**src/rtl/decode_stage_pkg.sv**
```systemverilog
// decode_stage_pkg: widths, opcodes, ALU/immediate encodings and the ID/EX record
package decode_stage_pkg;
    localparam int DATA_WIDTH = 64;
    localparam int ADDR_WIDTH = 5;
    localparam logic [6:0] OPC_LUI       = 7'b0110111;
    localparam logic [6:0] OPC_AUIPC     = 7'b0010111;
    localparam logic [6:0] OPC_JAL       = 7'b1101111;
    localparam logic [6:0] OPC_JALR      = 7'b1100111;
    localparam logic [6:0] OPC_BRANCH    = 7'b1100011;
    localparam logic [6:0] OPC_LOAD      = 7'b0000011;
    localparam logic [6:0] OPC_STORE     = 7'b0100011;
    localparam logic [6:0] OPC_OP_IMM    = 7'b0010011;
    localparam logic [6:0] OPC_OP        = 7'b0110011;
    localparam logic [6:0] OPC_OP_IMM_32 = 7'b0011011;
    localparam logic [6:0] OPC_OP_32     = 7'b0111011;
    // The W variants fill the top five codes so the op still fits in four bits.
    typedef enum logic [3:0] {
        ALU_ADD, ALU_SUB, ALU_SLL, ALU_SLT, ALU_SLTU, ALU_XOR, ALU_SRL, ALU_SRA,
        ALU_OR, ALU_AND, ALU_PASS_B, ALU_ADDW, ALU_SUBW, ALU_SLLW, ALU_SRLW, ALU_SRAW
    } alu_op_e;
    typedef enum logic [2:0] {IMM_I, IMM_S, IMM_B, IMM_U, IMM_J} imm_type_e;
    typedef struct packed {
        logic                  valid;
        logic [DATA_WIDTH-1:0] pc;
        logic [DATA_WIDTH-1:0] op1;
        logic [DATA_WIDTH-1:0] op2;
        logic [DATA_WIDTH-1:0] imm;
        logic [ADDR_WIDTH-1:0] rd;
        logic [2:0]            funct3;
        alu_op_e               alu_op;
        logic                  alu_src_imm;
        logic                  reg_write;
        logic                  mem_read;
        logic                  mem_write;
        logic                  branch;
        logic                  jump;
        logic                  illegal;
    } id_ex_t;
    function automatic alu_op_e alu_decode(input logic [2:0] funct3, input logic alt, input logic word);
        case (funct3)
            3'b000:  return word ? (alt ? ALU_SUBW : ALU_ADDW) : (alt ? ALU_SUB : ALU_ADD);
            3'b001:  return word ? ALU_SLLW : ALU_SLL;
            3'b010:  return ALU_SLT;
            3'b011:  return ALU_SLTU;
            3'b100:  return ALU_XOR;
            3'b101:  return word ? (alt ? ALU_SRAW : ALU_SRLW) : (alt ? ALU_SRA : ALU_SRL);
            3'b110:  return ALU_OR;
            default: return ALU_AND;
        endcase
    endfunction
endpackage

```
**src/rtl/decode_stage_if.sv**
```systemverilog
// decode_stage_if: fetch, register-file, write-back and ID/EX signals of the decode stage
interface decode_stage_if;
    import decode_stage_pkg::*;
    logic                  if_valid;
    logic                  if_ready;
    logic [31:0]           if_instr;
    logic [DATA_WIDTH-1:0] if_pc;
    logic [ADDR_WIDTH-1:0] rf_rs1;
    logic [ADDR_WIDTH-1:0] rf_rs2;
    logic [DATA_WIDTH-1:0] rf_rdata1;
    logic [DATA_WIDTH-1:0] rf_rdata2;
    logic                  wb_reg_write;
    logic [ADDR_WIDTH-1:0] wb_rd;
    logic [DATA_WIDTH-1:0] wb_data;
    logic                  flush;
    logic                  ex_ready;
    logic                  ex_valid;
    logic [DATA_WIDTH-1:0] ex_pc;
    logic [DATA_WIDTH-1:0] ex_op1;
    logic [DATA_WIDTH-1:0] ex_op2;
    logic [DATA_WIDTH-1:0] ex_imm;
    logic [ADDR_WIDTH-1:0] ex_rd;
    logic [2:0]            ex_funct3;
    logic [3:0]            ex_alu_op;
    logic                  ex_alu_src_imm;
    logic                  ex_reg_write;
    logic                  ex_mem_read;
    logic                  ex_mem_write;
    logic                  ex_branch;
    logic                  ex_jump;
    logic                  ex_illegal;
    modport master (
        input  if_valid, if_instr, if_pc, rf_rdata1, rf_rdata2, wb_reg_write, wb_rd, wb_data, flush, ex_ready,
        output if_ready, rf_rs1, rf_rs2, ex_valid, ex_pc, ex_op1, ex_op2, ex_imm, ex_rd, ex_funct3, ex_alu_op,
               ex_alu_src_imm, ex_reg_write, ex_mem_read, ex_mem_write, ex_branch, ex_jump, ex_illegal
    );
    modport slave (
        output if_valid, if_instr, if_pc, rf_rdata1, rf_rdata2, wb_reg_write, wb_rd, wb_data, flush, ex_ready,
        input  if_ready, rf_rs1, rf_rs2, ex_valid, ex_pc, ex_op1, ex_op2, ex_imm, ex_rd, ex_funct3, ex_alu_op,
               ex_alu_src_imm, ex_reg_write, ex_mem_read, ex_mem_write, ex_branch, ex_jump, ex_illegal
    );
endinterface

```
**src/rtl/decode_stage_imm_gen.sv**
```systemverilog
// decode_stage_imm_gen: sign-extended immediate for each RV64I instruction format
module decode_stage_imm_gen
    import decode_stage_pkg::*;
(
    input  logic [31:0]           instr_i,
    input  imm_type_e             imm_type_i,
    output logic [DATA_WIDTH-1:0] imm_o
);
    assign imm_o = (imm_type_i == IMM_S) ? {{(DATA_WIDTH-12){instr_i[31]}}, instr_i[31:25], instr_i[11:7]} :
                   (imm_type_i == IMM_B) ? {{(DATA_WIDTH-13){instr_i[31]}}, instr_i[31], instr_i[7],
                                            instr_i[30:25], instr_i[11:8], 1'b0} :
                   (imm_type_i == IMM_U) ? {{(DATA_WIDTH-32){instr_i[31]}}, instr_i[31:12], 12'b0} :
                   (imm_type_i == IMM_J) ? {{(DATA_WIDTH-21){instr_i[31]}}, instr_i[31], instr_i[19:12],
                                            instr_i[20], instr_i[30:21], 1'b0} :
                                           {{(DATA_WIDTH-12){instr_i[31]}}, instr_i[31:20]};
endmodule

```
**src/rtl/decode_stage.sv**
```systemverilog
// decode_stage: RV64I decode into the ID/EX register with load-use stall,
// write-back bypass and branch flush
module decode_stage
    import decode_stage_pkg::*;
(
    input logic            clk,
    input logic            reset,
    decode_stage_if.master io
);
    id_ex_t                id_ex_q, id_ex_d, dec;
    imm_type_e             imm_type;
    logic [DATA_WIDTH-1:0] imm;
    logic [6:0]            opcode;
    logic [2:0]            funct3;
    logic [ADDR_WIDTH-1:0] rs1, rs2, rd;
    logic                  uses_rs1, uses_rs2, adv, stall, fire, shift_alt;
    assign opcode    = io.if_instr[6:0];
    assign funct3    = io.if_instr[14:12];
    assign rd        = io.if_instr[11:7];
    assign rs1       = io.if_instr[19:15];
    assign rs2       = io.if_instr[24:20];
    assign shift_alt = io.if_instr[30] && funct3 == 3'b101;
    assign io.rf_rs1 = rs1;
    assign io.rf_rs2 = rs2;
    assign imm_type  = (opcode == OPC_LUI || opcode == OPC_AUIPC) ? IMM_U :
                       (opcode == OPC_JAL)    ? IMM_J :
                       (opcode == OPC_BRANCH) ? IMM_B :
                       (opcode == OPC_STORE)  ? IMM_S : IMM_I;
    decode_stage_imm_gen u_imm_gen (
        .instr_i    (io.if_instr),
        .imm_type_i (imm_type),
        .imm_o      (imm)
    );
    always_comb begin
        dec        = '0;
        uses_rs1   = 1'b0;
        uses_rs2   = 1'b0;
        dec.valid  = 1'b1;
        dec.pc     = io.if_pc;
        dec.op1    = (rs1 == '0) ? '0 : (io.wb_reg_write && io.wb_rd == rs1) ? io.wb_data : io.rf_rdata1;
        dec.op2    = (rs2 == '0) ? '0 : (io.wb_reg_write && io.wb_rd == rs2) ? io.wb_data : io.rf_rdata2;
        dec.imm    = imm;
        dec.rd     = rd;
        dec.funct3 = funct3;
        case (opcode)
            OPC_LUI:       begin dec.alu_op = ALU_PASS_B; dec.alu_src_imm = 1'b1; dec.reg_write = 1'b1; end
            OPC_AUIPC:     begin dec.alu_src_imm = 1'b1; dec.reg_write = 1'b1; end
            OPC_JAL:       begin dec.alu_src_imm = 1'b1; dec.reg_write = 1'b1; dec.jump = 1'b1; end
            OPC_JALR:      begin dec.alu_src_imm = 1'b1; dec.reg_write = 1'b1; dec.jump = 1'b1; uses_rs1 = 1'b1; end
            OPC_BRANCH:    begin dec.alu_op = ALU_SUB; dec.branch = 1'b1; uses_rs1 = 1'b1; uses_rs2 = 1'b1; end
            OPC_LOAD:      begin dec.alu_src_imm = 1'b1; dec.reg_write = 1'b1; dec.mem_read = 1'b1; uses_rs1 = 1'b1; end
            OPC_STORE:     begin dec.alu_src_imm = 1'b1; dec.mem_write = 1'b1; uses_rs1 = 1'b1; uses_rs2 = 1'b1; end
            OPC_OP_IMM:    begin dec.alu_op = alu_decode(funct3, shift_alt, 1'b0); dec.alu_src_imm = 1'b1;
                                 dec.reg_write = 1'b1; uses_rs1 = 1'b1; end
            OPC_OP:        begin dec.alu_op = alu_decode(funct3, io.if_instr[30], 1'b0); dec.reg_write = 1'b1;
                                 uses_rs1 = 1'b1; uses_rs2 = 1'b1; end
            OPC_OP_IMM_32: begin dec.alu_op = alu_decode(funct3, shift_alt, 1'b1); dec.alu_src_imm = 1'b1;
                                 dec.reg_write = 1'b1; uses_rs1 = 1'b1; end
            OPC_OP_32:     begin dec.alu_op = alu_decode(funct3, io.if_instr[30], 1'b1); dec.reg_write = 1'b1;
                                 uses_rs1 = 1'b1; uses_rs2 = 1'b1; end
            default:       dec.illegal = 1'b1;
        endcase
        dec.reg_write = dec.reg_write && rd != '0;
    end
    // A load in ID/EX whose result is needed now forces one bubble; the bubble clears mem_read.
    assign stall = id_ex_q.valid && id_ex_q.mem_read && id_ex_q.rd != '0 &&
                   ((uses_rs1 && rs1 == id_ex_q.rd) || (uses_rs2 && rs2 == id_ex_q.rd));
    assign adv         = !id_ex_q.valid || io.ex_ready;
    assign io.if_ready = !reset && adv && !stall && !io.flush;
    assign fire        = io.if_valid && io.if_ready;
    assign id_ex_d     = io.flush ? '0 : !adv ? id_ex_q : fire ? dec : '0;
    always_ff @(posedge clk) begin
        if (reset) id_ex_q <= '0;
        else id_ex_q <= id_ex_d;
    end
    assign io.ex_valid       = id_ex_q.valid;
    assign io.ex_pc          = id_ex_q.pc;
    assign io.ex_op1         = id_ex_q.op1;
    assign io.ex_op2         = id_ex_q.op2;
    assign io.ex_imm         = id_ex_q.imm;
    assign io.ex_rd          = id_ex_q.rd;
    assign io.ex_funct3      = id_ex_q.funct3;
    assign io.ex_alu_op      = id_ex_q.alu_op;
    assign io.ex_alu_src_imm = id_ex_q.alu_src_imm;
    assign io.ex_reg_write   = id_ex_q.reg_write;
    assign io.ex_mem_read    = id_ex_q.mem_read;
    assign io.ex_mem_write   = id_ex_q.mem_write;
    assign io.ex_branch      = id_ex_q.branch;
    assign io.ex_jump        = id_ex_q.jump;
    assign io.ex_illegal     = id_ex_q.illegal;
endmodule

```
**src/flat_wrapper.sv**
```systemverilog
// flat-port wrapper written by rule: the top's interface ports become plain ports
module decode_stage_flat import decode_stage_pkg::*;
  (clk, reset, io_if_valid, io_if_instr, io_if_pc, io_rf_rdata1, io_rf_rdata2, io_wb_reg_write, io_wb_rd, io_wb_data, io_flush, io_ex_ready, io_if_ready, io_rf_rs1, io_rf_rs2, io_ex_valid, io_ex_pc, io_ex_op1, io_ex_op2, io_ex_imm, io_ex_rd, io_ex_funct3, io_ex_alu_op, io_ex_alu_src_imm, io_ex_reg_write, io_ex_mem_read, io_ex_mem_write, io_ex_branch, io_ex_jump, io_ex_illegal);
  decode_stage_if io_i ();
  input logic clk;
  input logic reset;
  input wire logic [$bits(io_i.if_valid)-1:0] io_if_valid;
  input wire logic [$bits(io_i.if_instr)-1:0] io_if_instr;
  input wire logic [$bits(io_i.if_pc)-1:0] io_if_pc;
  input wire logic [$bits(io_i.rf_rdata1)-1:0] io_rf_rdata1;
  input wire logic [$bits(io_i.rf_rdata2)-1:0] io_rf_rdata2;
  input wire logic [$bits(io_i.wb_reg_write)-1:0] io_wb_reg_write;
  input wire logic [$bits(io_i.wb_rd)-1:0] io_wb_rd;
  input wire logic [$bits(io_i.wb_data)-1:0] io_wb_data;
  input wire logic [$bits(io_i.flush)-1:0] io_flush;
  input wire logic [$bits(io_i.ex_ready)-1:0] io_ex_ready;
  output wire logic [$bits(io_i.if_ready)-1:0] io_if_ready;
  output wire logic [$bits(io_i.rf_rs1)-1:0] io_rf_rs1;
  output wire logic [$bits(io_i.rf_rs2)-1:0] io_rf_rs2;
  output wire logic [$bits(io_i.ex_valid)-1:0] io_ex_valid;
  output wire logic [$bits(io_i.ex_pc)-1:0] io_ex_pc;
  output wire logic [$bits(io_i.ex_op1)-1:0] io_ex_op1;
  output wire logic [$bits(io_i.ex_op2)-1:0] io_ex_op2;
  output wire logic [$bits(io_i.ex_imm)-1:0] io_ex_imm;
  output wire logic [$bits(io_i.ex_rd)-1:0] io_ex_rd;
  output wire logic [$bits(io_i.ex_funct3)-1:0] io_ex_funct3;
  output wire logic [$bits(io_i.ex_alu_op)-1:0] io_ex_alu_op;
  output wire logic [$bits(io_i.ex_alu_src_imm)-1:0] io_ex_alu_src_imm;
  output wire logic [$bits(io_i.ex_reg_write)-1:0] io_ex_reg_write;
  output wire logic [$bits(io_i.ex_mem_read)-1:0] io_ex_mem_read;
  output wire logic [$bits(io_i.ex_mem_write)-1:0] io_ex_mem_write;
  output wire logic [$bits(io_i.ex_branch)-1:0] io_ex_branch;
  output wire logic [$bits(io_i.ex_jump)-1:0] io_ex_jump;
  output wire logic [$bits(io_i.ex_illegal)-1:0] io_ex_illegal;
  assign io_i.if_valid = io_if_valid;
  assign io_i.if_instr = io_if_instr;
  assign io_i.if_pc = io_if_pc;
  assign io_i.rf_rdata1 = io_rf_rdata1;
  assign io_i.rf_rdata2 = io_rf_rdata2;
  assign io_i.wb_reg_write = io_wb_reg_write;
  assign io_i.wb_rd = io_wb_rd;
  assign io_i.wb_data = io_wb_data;
  assign io_i.flush = io_flush;
  assign io_i.ex_ready = io_ex_ready;
  assign io_if_ready = io_i.if_ready;
  assign io_rf_rs1 = io_i.rf_rs1;
  assign io_rf_rs2 = io_i.rf_rs2;
  assign io_ex_valid = io_i.ex_valid;
  assign io_ex_pc = io_i.ex_pc;
  assign io_ex_op1 = io_i.ex_op1;
  assign io_ex_op2 = io_i.ex_op2;
  assign io_ex_imm = io_i.ex_imm;
  assign io_ex_rd = io_i.ex_rd;
  assign io_ex_funct3 = io_i.ex_funct3;
  assign io_ex_alu_op = io_i.ex_alu_op;
  assign io_ex_alu_src_imm = io_i.ex_alu_src_imm;
  assign io_ex_reg_write = io_i.ex_reg_write;
  assign io_ex_mem_read = io_i.ex_mem_read;
  assign io_ex_mem_write = io_i.ex_mem_write;
  assign io_ex_branch = io_i.ex_branch;
  assign io_ex_jump = io_i.ex_jump;
  assign io_ex_illegal = io_i.ex_illegal;
  decode_stage u_core (.clk(clk), .reset(reset), .io(io_i));
endmodule
```
**config.mk**
```make
export PLATFORM = asap7
export DESIGN_NAME = decode_stage_flat
export DESIGN_NICKNAME = d
export VERILOG_FILES = /design/src/rtl/decode_stage_pkg.sv /design/src/rtl/decode_stage_if.sv /design/src/rtl/decode_stage_imm_gen.sv /design/src/rtl/decode_stage.sv /design/src/flat_wrapper.sv
export SDC_FILE = /design/constraint.sdc
export NUM_CORES = 1
export LEC_CHECK = 0
export BUFFER_PORTS_ARGS = -buffer_cell BUFx4_ASAP7_75t_R
export CAP_MARGIN = 5
export CORE_MARGIN = 2
export CORE_UTILIZATION = 50
export CORNER = TC
export CTS_CLUSTER_DIAMETER = 20
export DETAILED_ROUTE_END_ITERATION = 16
export PLACE_DENSITY_LB_ADDON = 0.15
export RECOVER_POWER = 50
export SYNTH_ARGS = -nofsm -noshare
export SYNTH_HDL_FRONTEND = slang
export SYNTH_HIERARCHICAL = 1
export SYNTH_MINIMUM_KEEP_SIZE = 0
export SYNTH_SLANG_ARGS = --single-unit
```
**constraint.sdc**
```tcl
# times in ps, capacitances in fF
create_clock -name clk -period 470 [get_ports clk]
set_clock_uncertainty 20 [all_clocks]
set_input_delay 23.5 -clock clk [delete_from_list [all_inputs] [get_ports clk]]
set_output_delay 23.5 -clock clk [all_outputs]
set_load 1 [all_outputs]
```
==> insert_results.sql, run 1 <==
INSERT INTO impl_metrics (metric_group, metric, value, unit) VALUES
('clock_tree', 'post_cts.repair.setup_buffers', '0', ''),
('worst_setup_path', 'setup.worst_path.class', 'reg -> reg', ''),
('grt', 'groute.layer.m2.usage', '0.279', ''),
('sta', 'slew_viol_final', '0', ''),
('die', 'floorplan.die.width', '23.0', 'um'),
('detailed_routing', 'via_per_inst', '7.73', ''),
('grt', 'grt_start_max_net_pins', '183', ''),
('clock_tree', 'cts_repair_resize_count', '0', ''),
('power_and_ir_drop', 'p_comb_frac', '0.212', ''),
('detailed_routing', 'dr_total_vias', '22753', ''),
('worst_setup_path', 'required', '539', 'ps'),
('detailed_routing', 'postRouteWirelength', '9.21', 'mm'),
('power_and_ir_drop', 'max-vdd-ir-drop', '1.99', 'mV'),
('clock_tree', 'cts_buffers', '35', ''),
('detailed_routing', 'drt_iter0_drc', '890', ''),
('clock_tree', 'tritoncts', 'done', ''),
('clock_tree', 'htree_num_levels', '2', ''),
('final_layout', 'multi_input_comb_area', '72.9', 'um^2'),
('power_and_ir_drop', 'seqPwrFrac', '0.442', ''),
('sta', 'final.setup.tns', '0', 'ps'),
('sta', 'smallest_setup_slack_after_layout', '37.2', 'ps'),
('power_and_ir_drop', 'pwr_dens', '5380', 'nW/um^2'),
('final_layout', 'layout.filler_cells', '1025', ''),
('placement', 'postPlaceCellArea', '231', 'um^2'),
('sta', 'timing_worst_slew_pin_value', '309', 'ps'),
('placement', 'port_buffers', '585', ''),
('logic_synthesis', 'synth.most_common_cell', 'INVx1', ''),
('clock_tree', 'cts_root_buffer', 'BUFx4', ''),
('power_and_ir_drop', 'power.total', '1.64', 'mW'),
('die', 'fp.coreArea', '352', 'um^2'),
('sta', 'final_min_period_over_clock_period', '0.921', ''),
('run', 'maxcap_viol_count', '0', ''),
('clock_tree', 'clock_sinks', '276', ''),
('sta', 'worst_slew_margin_rel', '0.0346', ''),
('sta', 'setup_viol_count_final', '0', ''),
('worst_setup_path', 'crit_start', 'u_core/io.ex_rd[4]', ''),
('final_layout', 'design_area', '304', 'um^2'),
('worst_setup_path', 'worst_setup_path_end_kind', 'flip-flop', ''),
('sta', 'hold_slack', '4.32', 'ps'),
('final_layout', 'fin_nets', '3083', ''),
('final_layout', 'final_util', '0.864', ''),
('logic_synthesis', 'synthesis.nets', '1731', ''),
('power_and_ir_drop', 'internal_power', '1.23', 'mW'),
('grt', 'first_global_vias', '17062', ''),
('logic_synthesis', 'synth.cell_area', '180', 'um^2'),
('clock_tree', 'clk-insertion-delay-late', '93', 'ps'),
('worst_setup_path', 'critical_register_to_register_path_startpoint', 'u_core/io.ex_rd[4]', ''),
('final_layout', 'fraction_of_final_layout_cells_sized_beyond_drive_strength_1', '0.606', ''),
('die', 'initial_core_utilization', '0.511', ''),
('grt', 'global_route_track_usage_on_m3', '0.313', ''),
('grt', 'grt_most_used_layer', 'M3', ''),
('die', 'io_pins', '586', ''),
('logic_synthesis', 'synthFlopType', 'DFFHQNx1', ''),
('detailed_routing', 'routed_wire_length_per_instance', '3.13', 'um'),
('placement', 'place.detailed.instances', '1996', ''),
('detailed_routing', 'first_pass_iters', '5', ''),
('status', 'run_status', 'completed', ''),
('power_and_ir_drop', 'power.share.switching', '0.247', ''),
('clock_tree', 'clk_pin_slew_worst_paths', '16', 'ps'),
('worst_setup_path', 'cp.arrival', '502', 'ps'),
('placement', 'detailed_place_hpwl', '4.77', 'mm'),
('logic_synthesis', 'synth_sequential_area_ratio', '0.447', ''),
('sta', 'rsz0062_at_grt', 'false', ''),
('final_layout', 'register_area', '80.5', 'um^2'),
('grt', 'grt_util_all_layers', '0.157', ''),
('placement', 'post-place-ws', '98.0', 'ps'),
('sta', 'final-hold-violation-count', '0', ''),
('logic_synthesis', 'syn-instance-count', '1432', ''),
('worst_hold_path', 'worst_hold_path_type', 'in -> reg', ''),
('grt', 'grt_first_pass_wirelength', '10.5', 'mm'),
('logic_synthesis', 'netlist.top_cell.by_area', 'DFFHQNx1', '');
## power by group through the flow
stage	logic, mW	registers, mW	clock network, mW
2_1_floorplan	0.107	0.744	0
3_5_place_dp	0.214	0.744	0
6_report	0.346	0.723	0.566
3_3_place_gp	0.212	0.744	0
5_1_grt	0.352	0.723	0.580
4_1_cts	0.265	0.723	0.551
## area by class of cell
type,instances,area share
repair buffers,1487,0.414
flip-flops and latches,276,0.265
multi-input cells,696,0.240
inverters,288,0.0419
clock buffers,57,0.0257
well taps,138,0.0132
clock inverters,1,0.000336
## flip-flops by register name, summed over array words and instances (netlist names), 3 cells and up
| name | count |
|---|---|
| u_core/io.ex_imm | 64 |
| u_core/io.ex_op1 | 64 |
| u_core/io.ex_op2 | 64 |
| u_core/io.ex_pc | 64 |
| u_core/io.ex_rd | 5 |
| u_core/io.ex_alu_op | 4 |
| u_core/io.ex_funct3 | 3 |
## critical path, stage by stage, from the launching register on
cell and delay, ps:
DFFHQNx1 68, XNOR2x2 42, OR5x1 46, AO211x2 27
AND3x4 27, BUFx6f 35, AO32x1 73, BUFx2 22
## per-layer routing
metal  vias up  part of all wire  wire [um]
M3        3454              0.48       4380
M6           2            0.0018         17
M1        7748                 -          -
M5          14             0.072        661
M7           -           0.00054          5
M2       10893              0.24       2250
M4         642              0.21       1890
## worst paths after layout
path	end	slack [ps]	cells after the start
min reg2reg	u_core/io.ex_imm[23]	47	2
max reg2reg	u_core/io.ex_pc[50]	37	7
min	u_core/io.ex_op1[12]	4	6
max	u_core/io.ex_pc[50]	37	7
## cells in the final DEF, fill, tap and decap left out, drive strengths merged, types with 11 or more instances in the layout
master / n
XNOR2: 15
OA211: 11
OA21: 15
BUF: 1544
OR3: 15
AO21: 158
AO32: 275
DFFHQN: 276
AND3: 69
INV: 289
AND2: 81
## kinds of logic (layout without fill, tap and decap cells)
family	Yosys count	after routing	share of synthesized area
compound gates	473	473	0.284
buf+inv	460	1833	0.148
flops	276	276	0.447
simple gates	203	203	0.103
xor+xnor	20	20	0.0178
(Power assumes the default switching activity.)
==> run 2, diff against run 1 <==
--- a/config.mk
+++ b/config.mk
@@ -8,7 +8,7 @@
 export BUFFER_PORTS_ARGS = -buffer_cell BUFx4_ASAP7_75t_R
 export CAP_MARGIN = 5
 export CORE_MARGIN = 2
-export CORE_UTILIZATION = 50
+export CORE_UTILIZATION = 40
 export CORNER = TC
 export CTS_CLUSTER_DIAMETER = 20
 export DETAILED_ROUTE_END_ITERATION = 16
==> run 2 against run 1 <==
The flow now finishes with violations (hold timing, slew limit). Count of clock-buffer cells in the layout is 2 lower. Sequential power about the same. Clock power rose by 0.9%. Via count decreased by 9.1%. Combinational power is 3% lower. Critical path depth did not move. Register-to-register slack gained 23 ps. Die area increased by 20%. Sequential cell count unchanged. Wire length is 15% lower. Final cell count grew 1.4%. Highest routed layer is now M6.
==> insert_results.sql, run 2 (synthesized netlist as in run 1, its figures left out) <==
INSERT INTO impl_metrics (metric_group, metric, value, unit) VALUES
('worst_setup_path', 'worstReg2RegEnd', 'u_core/io.ex_op2[9]', ''),
('worst_setup_path', 'crit_family', 'simple AND/OR/NAND/NOR gates', ''),
('placement', 'port_buffers', '585', ''),
('worst_setup_path', 'worst-r2r-setup-slack', '60', 'ps'),
('sta', 'final.setup.tns', '0', 'ps'),
('grt', 'grt_start_max_net_pins', '153', ''),
('worst_setup_path', 'cp.arrival', '480', 'ps'),
('power_and_ir_drop', 'total_switching_power', '0.382', 'mW'),
('sta', 'hold_slack', '-13.4', 'ps'),
('run', 'maxcap_viol_count', '0', ''),
('die', 'dieArea', '635', 'um^2'),
('sta', 'max_clock_freq', '2440', 'MHz'),
('clock_tree', 'clk_pin_slew_worst_paths', '15', 'ps'),
('clock_tree', 'tritoncts', 'done', ''),
('worst_setup_path', 'worst-path-buf-inv', '1', ''),
('worst_setup_path', 'critical_path.slowest_cell', 'DFFHQNx1', ''),
('final_layout', 'area.growth.synth_to_final', '70.9', '%'),
('sta', 'rsz0062_at_grt', 'false', ''),
('final_layout', 'register_area', '80.5', 'um^2'),
('worst_setup_path', 'critical_path_peak_fanout', '63', ''),
('sta', 'slew_viol_final', '70', ''),
('clock_tree', 'cts_max_path_bufs', '3', ''),
('power_and_ir_drop', 'pwr_dens', '5310', 'nW/um^2'),
('power_and_ir_drop', 'clock_power_share', '0.350', ''),
('worst_hold_path', 'worst_hold_path_type', 'in -> reg', ''),
('clock_tree', 'htree_num_levels', '2', ''),
('worst_setup_path', 'number_of_cells_traversed_by_the_worst_register_to_register_path', '7', ''),
('sta', 'final_min_period_over_clock_period', '0.872', ''),
('worst_setup_path', 'cp_cell_sequence', 'XNOR2x2, OR5x1, AO211x2, AND3x4, AND3x4, AO32x1, BUFx2', ''),
('die', 'floorplan.die.width', '25.2', 'um'),
('power_and_ir_drop', 'power.leakage', '324', 'nW'),
('detailed_routing', 'via_per_inst', '6.93', ''),
('worst_setup_path', 'worst_setup_path_end_kind', 'flip-flop', ''),
('worst_setup_path', 'start_kind', 'flip-flop', ''),
('grt', 'grt_most_used_layer', 'M2', ''),
('worst_setup_path', 'required', '540', 'ps'),
('clock_tree', 'post_cts.repair.setup_buffers', '0', ''),
('sta', 'setup_viol_count_final', '0', ''),
('power_and_ir_drop', 'p_comb_frac', '0.207', ''),
('sta', 'smallest_setup_slack_after_layout', '59.9', 'ps'),
('final_layout', 'fin_nets', '3111', ''),
('worst_setup_path', 'cp_num_cells', '7', ''),
('clock_tree', 'clk-insertion-delay-late', '98', 'ps'),
('worst_setup_path', 'critPathCapture', 'u_core/io.ex_op2[9]', ''),
('detailed_routing', 'dr_total_vias', '20679', ''),
('grt', 'groute.layer.m2.usage', '0.237', ''),
('final_layout', 'most_frequent_standard_cell_in_the_layout_excluding_fill_and_tap_cells', 'BUFx2', ''),
('final_layout', 'fraction_of_final_layout_cells_sized_beyond_drive_strength_1', '0.610', ''),
('power_and_ir_drop', 'internal_power', '1.25', 'mW'),
('sta', 'min_period', '410', 'ps'),
('detailed_routing', 'post-route-drc-count', '0', ''),
('worst_setup_path', 'critical_register_to_register_path_startpoint', 'u_core/io.ex_rd[4]', ''),
('detailed_routing', 'drt_iter0_drc', '664', ''),
('placement', 'post-place-ws', '99.3', 'ps'),
('status', 'run_status', 'finished with violations', ''),
('final_layout', 'antennaDiodeCount', '0', ''),
('sta', 'worst_slew_margin_rel', '-0.151', ''),
('die', 'io_pins', '586', ''),
('sta', 'final-hold-violation-count', '20', ''),
('final_layout', 'layout_common_cells', 'BUFx2 (923), BUFx4 (590), INVx1 (284), DFFHQNx1 (276), AO32x1 (275)', ''),
('worst_setup_path', 'crit_start', 'u_core/io.ex_rd[4]', ''),
('grt', 'grt.overflow.total', '0', ''),
('power_and_ir_drop', 'power.share.switching', '0.234', ''),
('worst_setup_path', 'timing.critical_path.mode_cell', 'AND3x4', ''),
('detailed_routing', 'routed_wire_length_per_instance', '2.63', 'um'),
('status', 'violations', 'hold timing, slew limit', ''),
('grt', 'grt_first_pass_wirelength', '10.1', 'mm'),
('die', 'fp.coreArea', '439', 'um^2'),
('detailed_routing', 'first_pass_iters', '4', ''),
('clock_tree', 'cts_root_buffer', 'BUFx4', ''),
('grt', 'grt_use_m4', '0.0929', ''),
('die', 'die_height', '25.2', 'um'),
('clock_tree', 'clock_sinks', '276', ''),
('grt', 'global_route_track_usage_on_m3', '0.228', ''),
('placement', 'gp_congestion', '0.585', ''),
('final_layout', 'multi_input_comb_area', '72.9', 'um^2'),
('sta', 'timing_worst_slew_pin_value', '368', 'ps'),
('worst_setup_path', 'critPathMaxStageDelay', '65', 'ps'),
('grt', 'first_global_vias', '16598', ''),
('power_and_ir_drop', 'seqPwrFrac', '0.443', ''),
('die', 'initial_core_utilization', '0.410', ''),
('detailed_routing', 'postRouteWirelength', '7.84', 'mm'),
('final_layout', 'layout.filler_cells', '2028', ''),
('clock_tree', 'cts_buffers', '36', ''),
('power_and_ir_drop', 'max-vdd-ir-drop', '2.89', 'mV'),
('worst_setup_path', 'setup.worst_path.class', 'reg -> reg', ''),
('detailed_routing', 'ant_nets', '0', ''),
('grt', 'grt_util_all_layers', '0.126', ''),
('placement', 'detailed_place_hpwl', '4.81', 'mm'),
('die', 'fp-row-count', '77', '');
run 2: changes by cell type in the layout (fill, tap and decap cells not counted):
| cell | change |
|---|---|
| INVx5 | -1 |
| BUFx10 | +2 |
| BUFx3 | -3 |
| BUFx24 | +1 |
| INVx3 | +1 |
| BUFx2 | +18 |
| BUFx6f | +4 |
| BUFx4f | +3 |
run 2: per-layer routing:
| layer | up-vias | routed length (um) | part of all wire |
|---|---|---|---|
| M5 | 2 | 621 | 0.079 |
| M1 | 7801 | - | - |
| M6 | 0 | 2 | 0.00025 |
| M7 | - | 0 | 0 |
| M4 | 428 | 1250 | 0.16 |
| M3 | 2019 | 3580 | 0.46 |
| M2 | 10429 | 2380 | 0.30 |
run 2: power by group through the flow:
stage	clock network, mW	registers (mW)	logic [mW]
2_1_floorplan	0	0.744	0.107
6_report	0.571	0.723	0.337
5_1_grt	0.597	0.723	0.349
3_5_place_dp	0	0.744	0.215
3_3_place_gp	0	0.744	0.214
4_1_cts	0.573	0.723	0.266
run 2: worst min-delay path by stage:
stage                     startpoint              endpoint  slack, ps  depth (start not counted)
CTS                 io_rf_rdata1[32]  u_core/io.ex_op1[32]        -52                          3
global placement        io_if_pc[51]   u_core/io.ex_pc[51]         35                          2
finish                   io_if_pc[5]    u_core/io.ex_pc[5]        -13                          5
detailed placement      io_if_pc[15]   u_core/io.ex_pc[15]         35                          2
floorplan                io_if_pc[0]    u_core/io.ex_pc[0]         10                          1
global route            io_if_pc[19]   u_core/io.ex_pc[19]        -20                          5
run 2: final cells by class:
cell class	count	share of cell area
Inverter	288	0.0415
Tap cell	154	0.0146
Multi-Input combinational cell	696	0.237
Timing Repair Buffer	1514	0.418
Clock buffer	55	0.0263
Clock inverter	1	0.000237
Sequential cell	276	0.262
run 2: repair_timing:
action,4_1_cts,5_1_grt
endpoints found under the hold margin,275,271
resized for setup,0,0
hold buffers,415,499
run 2: through the flow:
step / hold WS (ps) / cells / cell area, um^2 / utilization / total power [mW]
2_1_floorplan: 10.5 / 1432 / 180 / - / 0.851
3_3_place_gp: 34.9 / 2013 / 232 / 0.529 / 0.958
3_5_place_dp: 35.3 / 2013 / 232 / 0.529 / 0.959
4_1_cts: -51.8 / 2484 / 271 / 0.616 / 1.56
5_1_grt: -19.7 / 2984 / 307 / 0.700 / 1.67
6_report: -13.4 / 2984 / 307 / 0.700 / 1.63
run 2: worst reg2reg max path: stages (launching register included):
cell	delay (ps)
DFFHQNx1	65
XNOR2x2	42
OR5x1	46
AO211x2	27
AND3x4	27
AND3x4	46
AO32x1	111
BUFx2	21
==> run 3, diff against run 2 <==
--- a/config.mk
+++ b/config.mk
@@ -7,8 +7,10 @@
 export LEC_CHECK = 0
 export BUFFER_PORTS_ARGS = -buffer_cell BUFx4_ASAP7_75t_R
 export CAP_MARGIN = 5
+export CELL_PAD_IN_SITES_DETAIL_PLACEMENT = 0
+export CELL_PAD_IN_SITES_GLOBAL_PLACEMENT = 1
 export CORE_MARGIN = 2
-export CORE_UTILIZATION = 40
+export CORE_UTILIZATION = 37
 export CORNER = TC
 export CTS_CLUSTER_DIAMETER = 20
 export DETAILED_ROUTE_END_ITERATION = 16
==> run 3 against run 2 <==
The run now ends clean. Clock power shrank 4.6%. Critical path depth is the same. Count of clock-buffer cells in the layout shrank 31. Worst hold slack better by 16 ps. Register-to-register slack worse by 37 ps. Final area fell by 2.0%. Combinational power decreased by 3%. Final cell count shrank 2.8%.
==> insert_results.sql, run 3 (synthesized netlist as in run 1, its figures left out) <==
INSERT INTO impl_metrics (metric_group, metric, value, unit) VALUES
('sta', 'smallest_setup_slack_after_layout', '22.5', 'ps'),
('clock_tree', 'clk-insertion-delay-late', '85', 'ps'),
('final_layout', 'final_util', '0.627', ''),
('run', 'maxcap_viol_count', '0', ''),
('detailed_routing', 'routed_wire_length_per_instance', '2.64', 'um'),
('final_layout', 'design_area', '301', 'um^2'),
('placement', 'postPlaceCellArea', '232', 'um^2'),
('sta', 'max_clock_freq', '2230', 'MHz'),
('sta', 'hold_slack', '2.26', 'ps'),
('worst_setup_path', 'critical_register_to_register_path_startpoint', 'u_core/io.ex_rd[4]', ''),
('die', 'floorplan.die.width', '26.1', 'um'),
('die', 'io_pins', '586', ''),
('clock_tree', 'cts_repair_resize_count', '0', ''),
('final_layout', 'layout.filler_cells', '2428', ''),
('final_layout', 'fin_nets', '3027', ''),
('worst_setup_path', 'worst-r2r-setup-slack', '22', 'ps'),
('clock_tree', 'clock_sinks', '276', ''),
('clock_tree', 'cts_root_buffer', 'BUFx8', ''),
('clock_tree', 'cts_max_path_bufs', '3', ''),
('placement', 'port_buffers', '585', ''),
('die', 'dieArea', '679', 'um^2'),
('worst_setup_path', 'critPathCapture', 'u_core/io.ex_pc[18]', ''),
('placement', 'post-place-ws', '101', 'ps'),
('final_layout', 'area.growth.synth_to_final', '67.5', '%'),
('clock_tree', 'tritoncts', 'done', ''),
('clock_tree', 'htree_num_levels', '1', ''),
('detailed_routing', 'first_pass_iters', '4', ''),
('placement', 'detailed_place_hpwl', '4.97', 'mm'),
('worst_setup_path', 'worstReg2RegEnd', 'u_core/io.ex_pc[18]', ''),
('die', 'initial_core_utilization', '0.374', ''),
('sta', 'slew_viol_final', '0', ''),
('sta', 'timing_worst_slew_pin_value', '280', 'ps'),
('detailed_routing', 'ant_nets', '0', ''),
('worst_setup_path', 'required', '528', 'ps'),
('die', 'die_height', '26.1', 'um'),
('grt', 'grt.overflow.total', '0', ''),
('clock_tree', 'post_cts.repair.setup_buffers', '0', ''),
('die', 'fp-row-count', '81', ''),
('final_layout', 'antennaDiodeCount', '0', ''),
('grt', 'grt_start_max_net_pins', '178', ''),
('final_layout', 'finalNonFillerCells', '2899', ''),
('sta', 'rsz0062_at_grt', 'false', ''),
('placement', 'gp_congestion', '0.574', ''),
('worst_setup_path', 'setup.worst_path.class', 'reg -> reg', ''),
('placement', 'place.detailed.instances', '2021', ''),
('power_and_ir_drop', 'power.total', '1.59', 'mW'),
('final_layout', 'multi_input_comb_area', '72.9', 'um^2'),
('final_layout', 'register_area', '80.5', 'um^2'),
('power_and_ir_drop', 'power.leakage', '318', 'nW'),
('detailed_routing', 'postRouteWirelength', '7.65', 'mm'),
('worst_setup_path', 'number_of_cells_traversed_by_the_worst_register_to_register_path', '7', ''),
('final_layout', 'most_frequent_standard_cell_in_the_layout_excluding_fill_and_tap_cells', 'BUFx2', ''),
('worst_setup_path', 'crit_start', 'u_core/io.ex_rd[4]', ''),
('final_layout', 'fraction_of_final_layout_cells_sized_beyond_drive_strength_1', '0.596', ''),
('worst_hold_path', 'worst_hold_path_type', 'in -> reg', ''),
('detailed_routing', 'via_per_inst', '6.92', ''),
('grt', 'first_global_vias', '16158', ''),
('power_and_ir_drop', 'pwr_dens', '5290', 'nW/um^2'),
('clock_tree', 'cts_buffers', '17', ''),
('sta', 'setup_viol_count_final', '0', ''),
('detailed_routing', 'routedLengthm2', '2.51', 'mm'),
('sta', 'worst_slew_margin_rel', '0.124', ''),
('sta', 'final_min_period_over_clock_period', '0.952', ''),
('final_layout', 'layout_common_cells', 'BUFx2 (850), BUFx4 (585), INVx1 (284), DFFHQNx1 (276), AO32x1 (275)', ''),
('detailed_routing', 'm4RoutedLength', '1.25', 'mm'),
('worst_setup_path', 'worst_setup_path_end_kind', 'flip-flop', ''),
('grt', 'grt_util_all_layers', '0.119', ''),
('grt', 'grt_first_pass_wirelength', '10.1', 'mm'),
('die', 'fp.coreArea', '481', 'um^2'),
('sta', 'final-hold-violation-count', '0', ''),
('detailed_routing', 'dr_wl_m3', '3.41', 'mm'),
('clock_tree', 'clk_pin_slew_worst_paths', '16', 'ps'),
('worst_setup_path', 'critical_path_peak_fanout', '148', ''),
('detailed_routing', 'post-route-drc-count', '0', ''),
('worst_setup_path', 'cp.arrival', '506', 'ps'),
('status', 'run_status', 'completed', ''),
('sta', 'final.setup.tns', '0', 'ps'),
('detailed_routing', 'dr_total_vias', '20069', ''),
('detailed_routing', 'drt_iter0_drc', '530', ''),
('sta', 'min_period', '448', 'ps'),
('worst_setup_path', 'start_kind', 'flip-flop', ''),
('power_and_ir_drop', 'max-vdd-ir-drop', '4.69', 'mV');
==> run 3: what timing repair did <==
| item | in CTS | in global routing |
|---|---|---|
| endpoints found under the setup margin | 0 | 0 |
| endpoints found under the hold margin | 269 | 209 |
| hold buffers | 414 | 435 |
==> run 3: worst max-delay path, stage by stage (launching register included) <==
cell,delay (ps)
DFFHQNx1,66
XNOR2x2,41
OR5x1,45
AO211x2,27
AND3x4,27
BUFx10,32
AO32x1,75
BUFx2,21
==> run 3: report_power, final <==
group | internal, mW | switching [mW] | leakage, nW
registers | 0.716 | 0.00484 | 61.0
clock network | 0.288 | 0.257 | 10.3
logic | 0.208 | 0.120 | 247
==> run 3: final cells by class <==
type / count / area share
Timing Repair Buffer: 1449 / 0.411
Sequential cell: 276 / 0.267
Multi-Input combinational cell: 696 / 0.242
Inverter: 288 / 0.0423
Clock buffer: 24 / 0.0211
Tap cell: 162 / 0.0157
Clock inverter: 4 / 0.00116
==> run 3: worst min-delay path by stage <==
stage,slack (ps),to,startpoint,cells after the start
floorplan,10,u_core/io.ex_pc[0],io_if_pc[0],1
global placement,35,u_core/io.ex_pc[47],io_if_pc[47],2
detailed placement,35,u_core/io.ex_pc[17],io_if_pc[17],2
CTS,-41,u_core/io.ex_op2[9],io_rf_rdata2[9],3
global route,0.3,u_core/io.ex_imm[3],io_if_instr[23],4
finish,2,u_core/io.ex_alu_src_imm,io_flush,4
==> run 3: routing by layer <==
layer  track usage  vias up
M1               -     7624
M7               0        -
M2           0.239    10338
M4          0.0868      370
M5          0.0470        2
M6               0        0
M3           0.219     1735
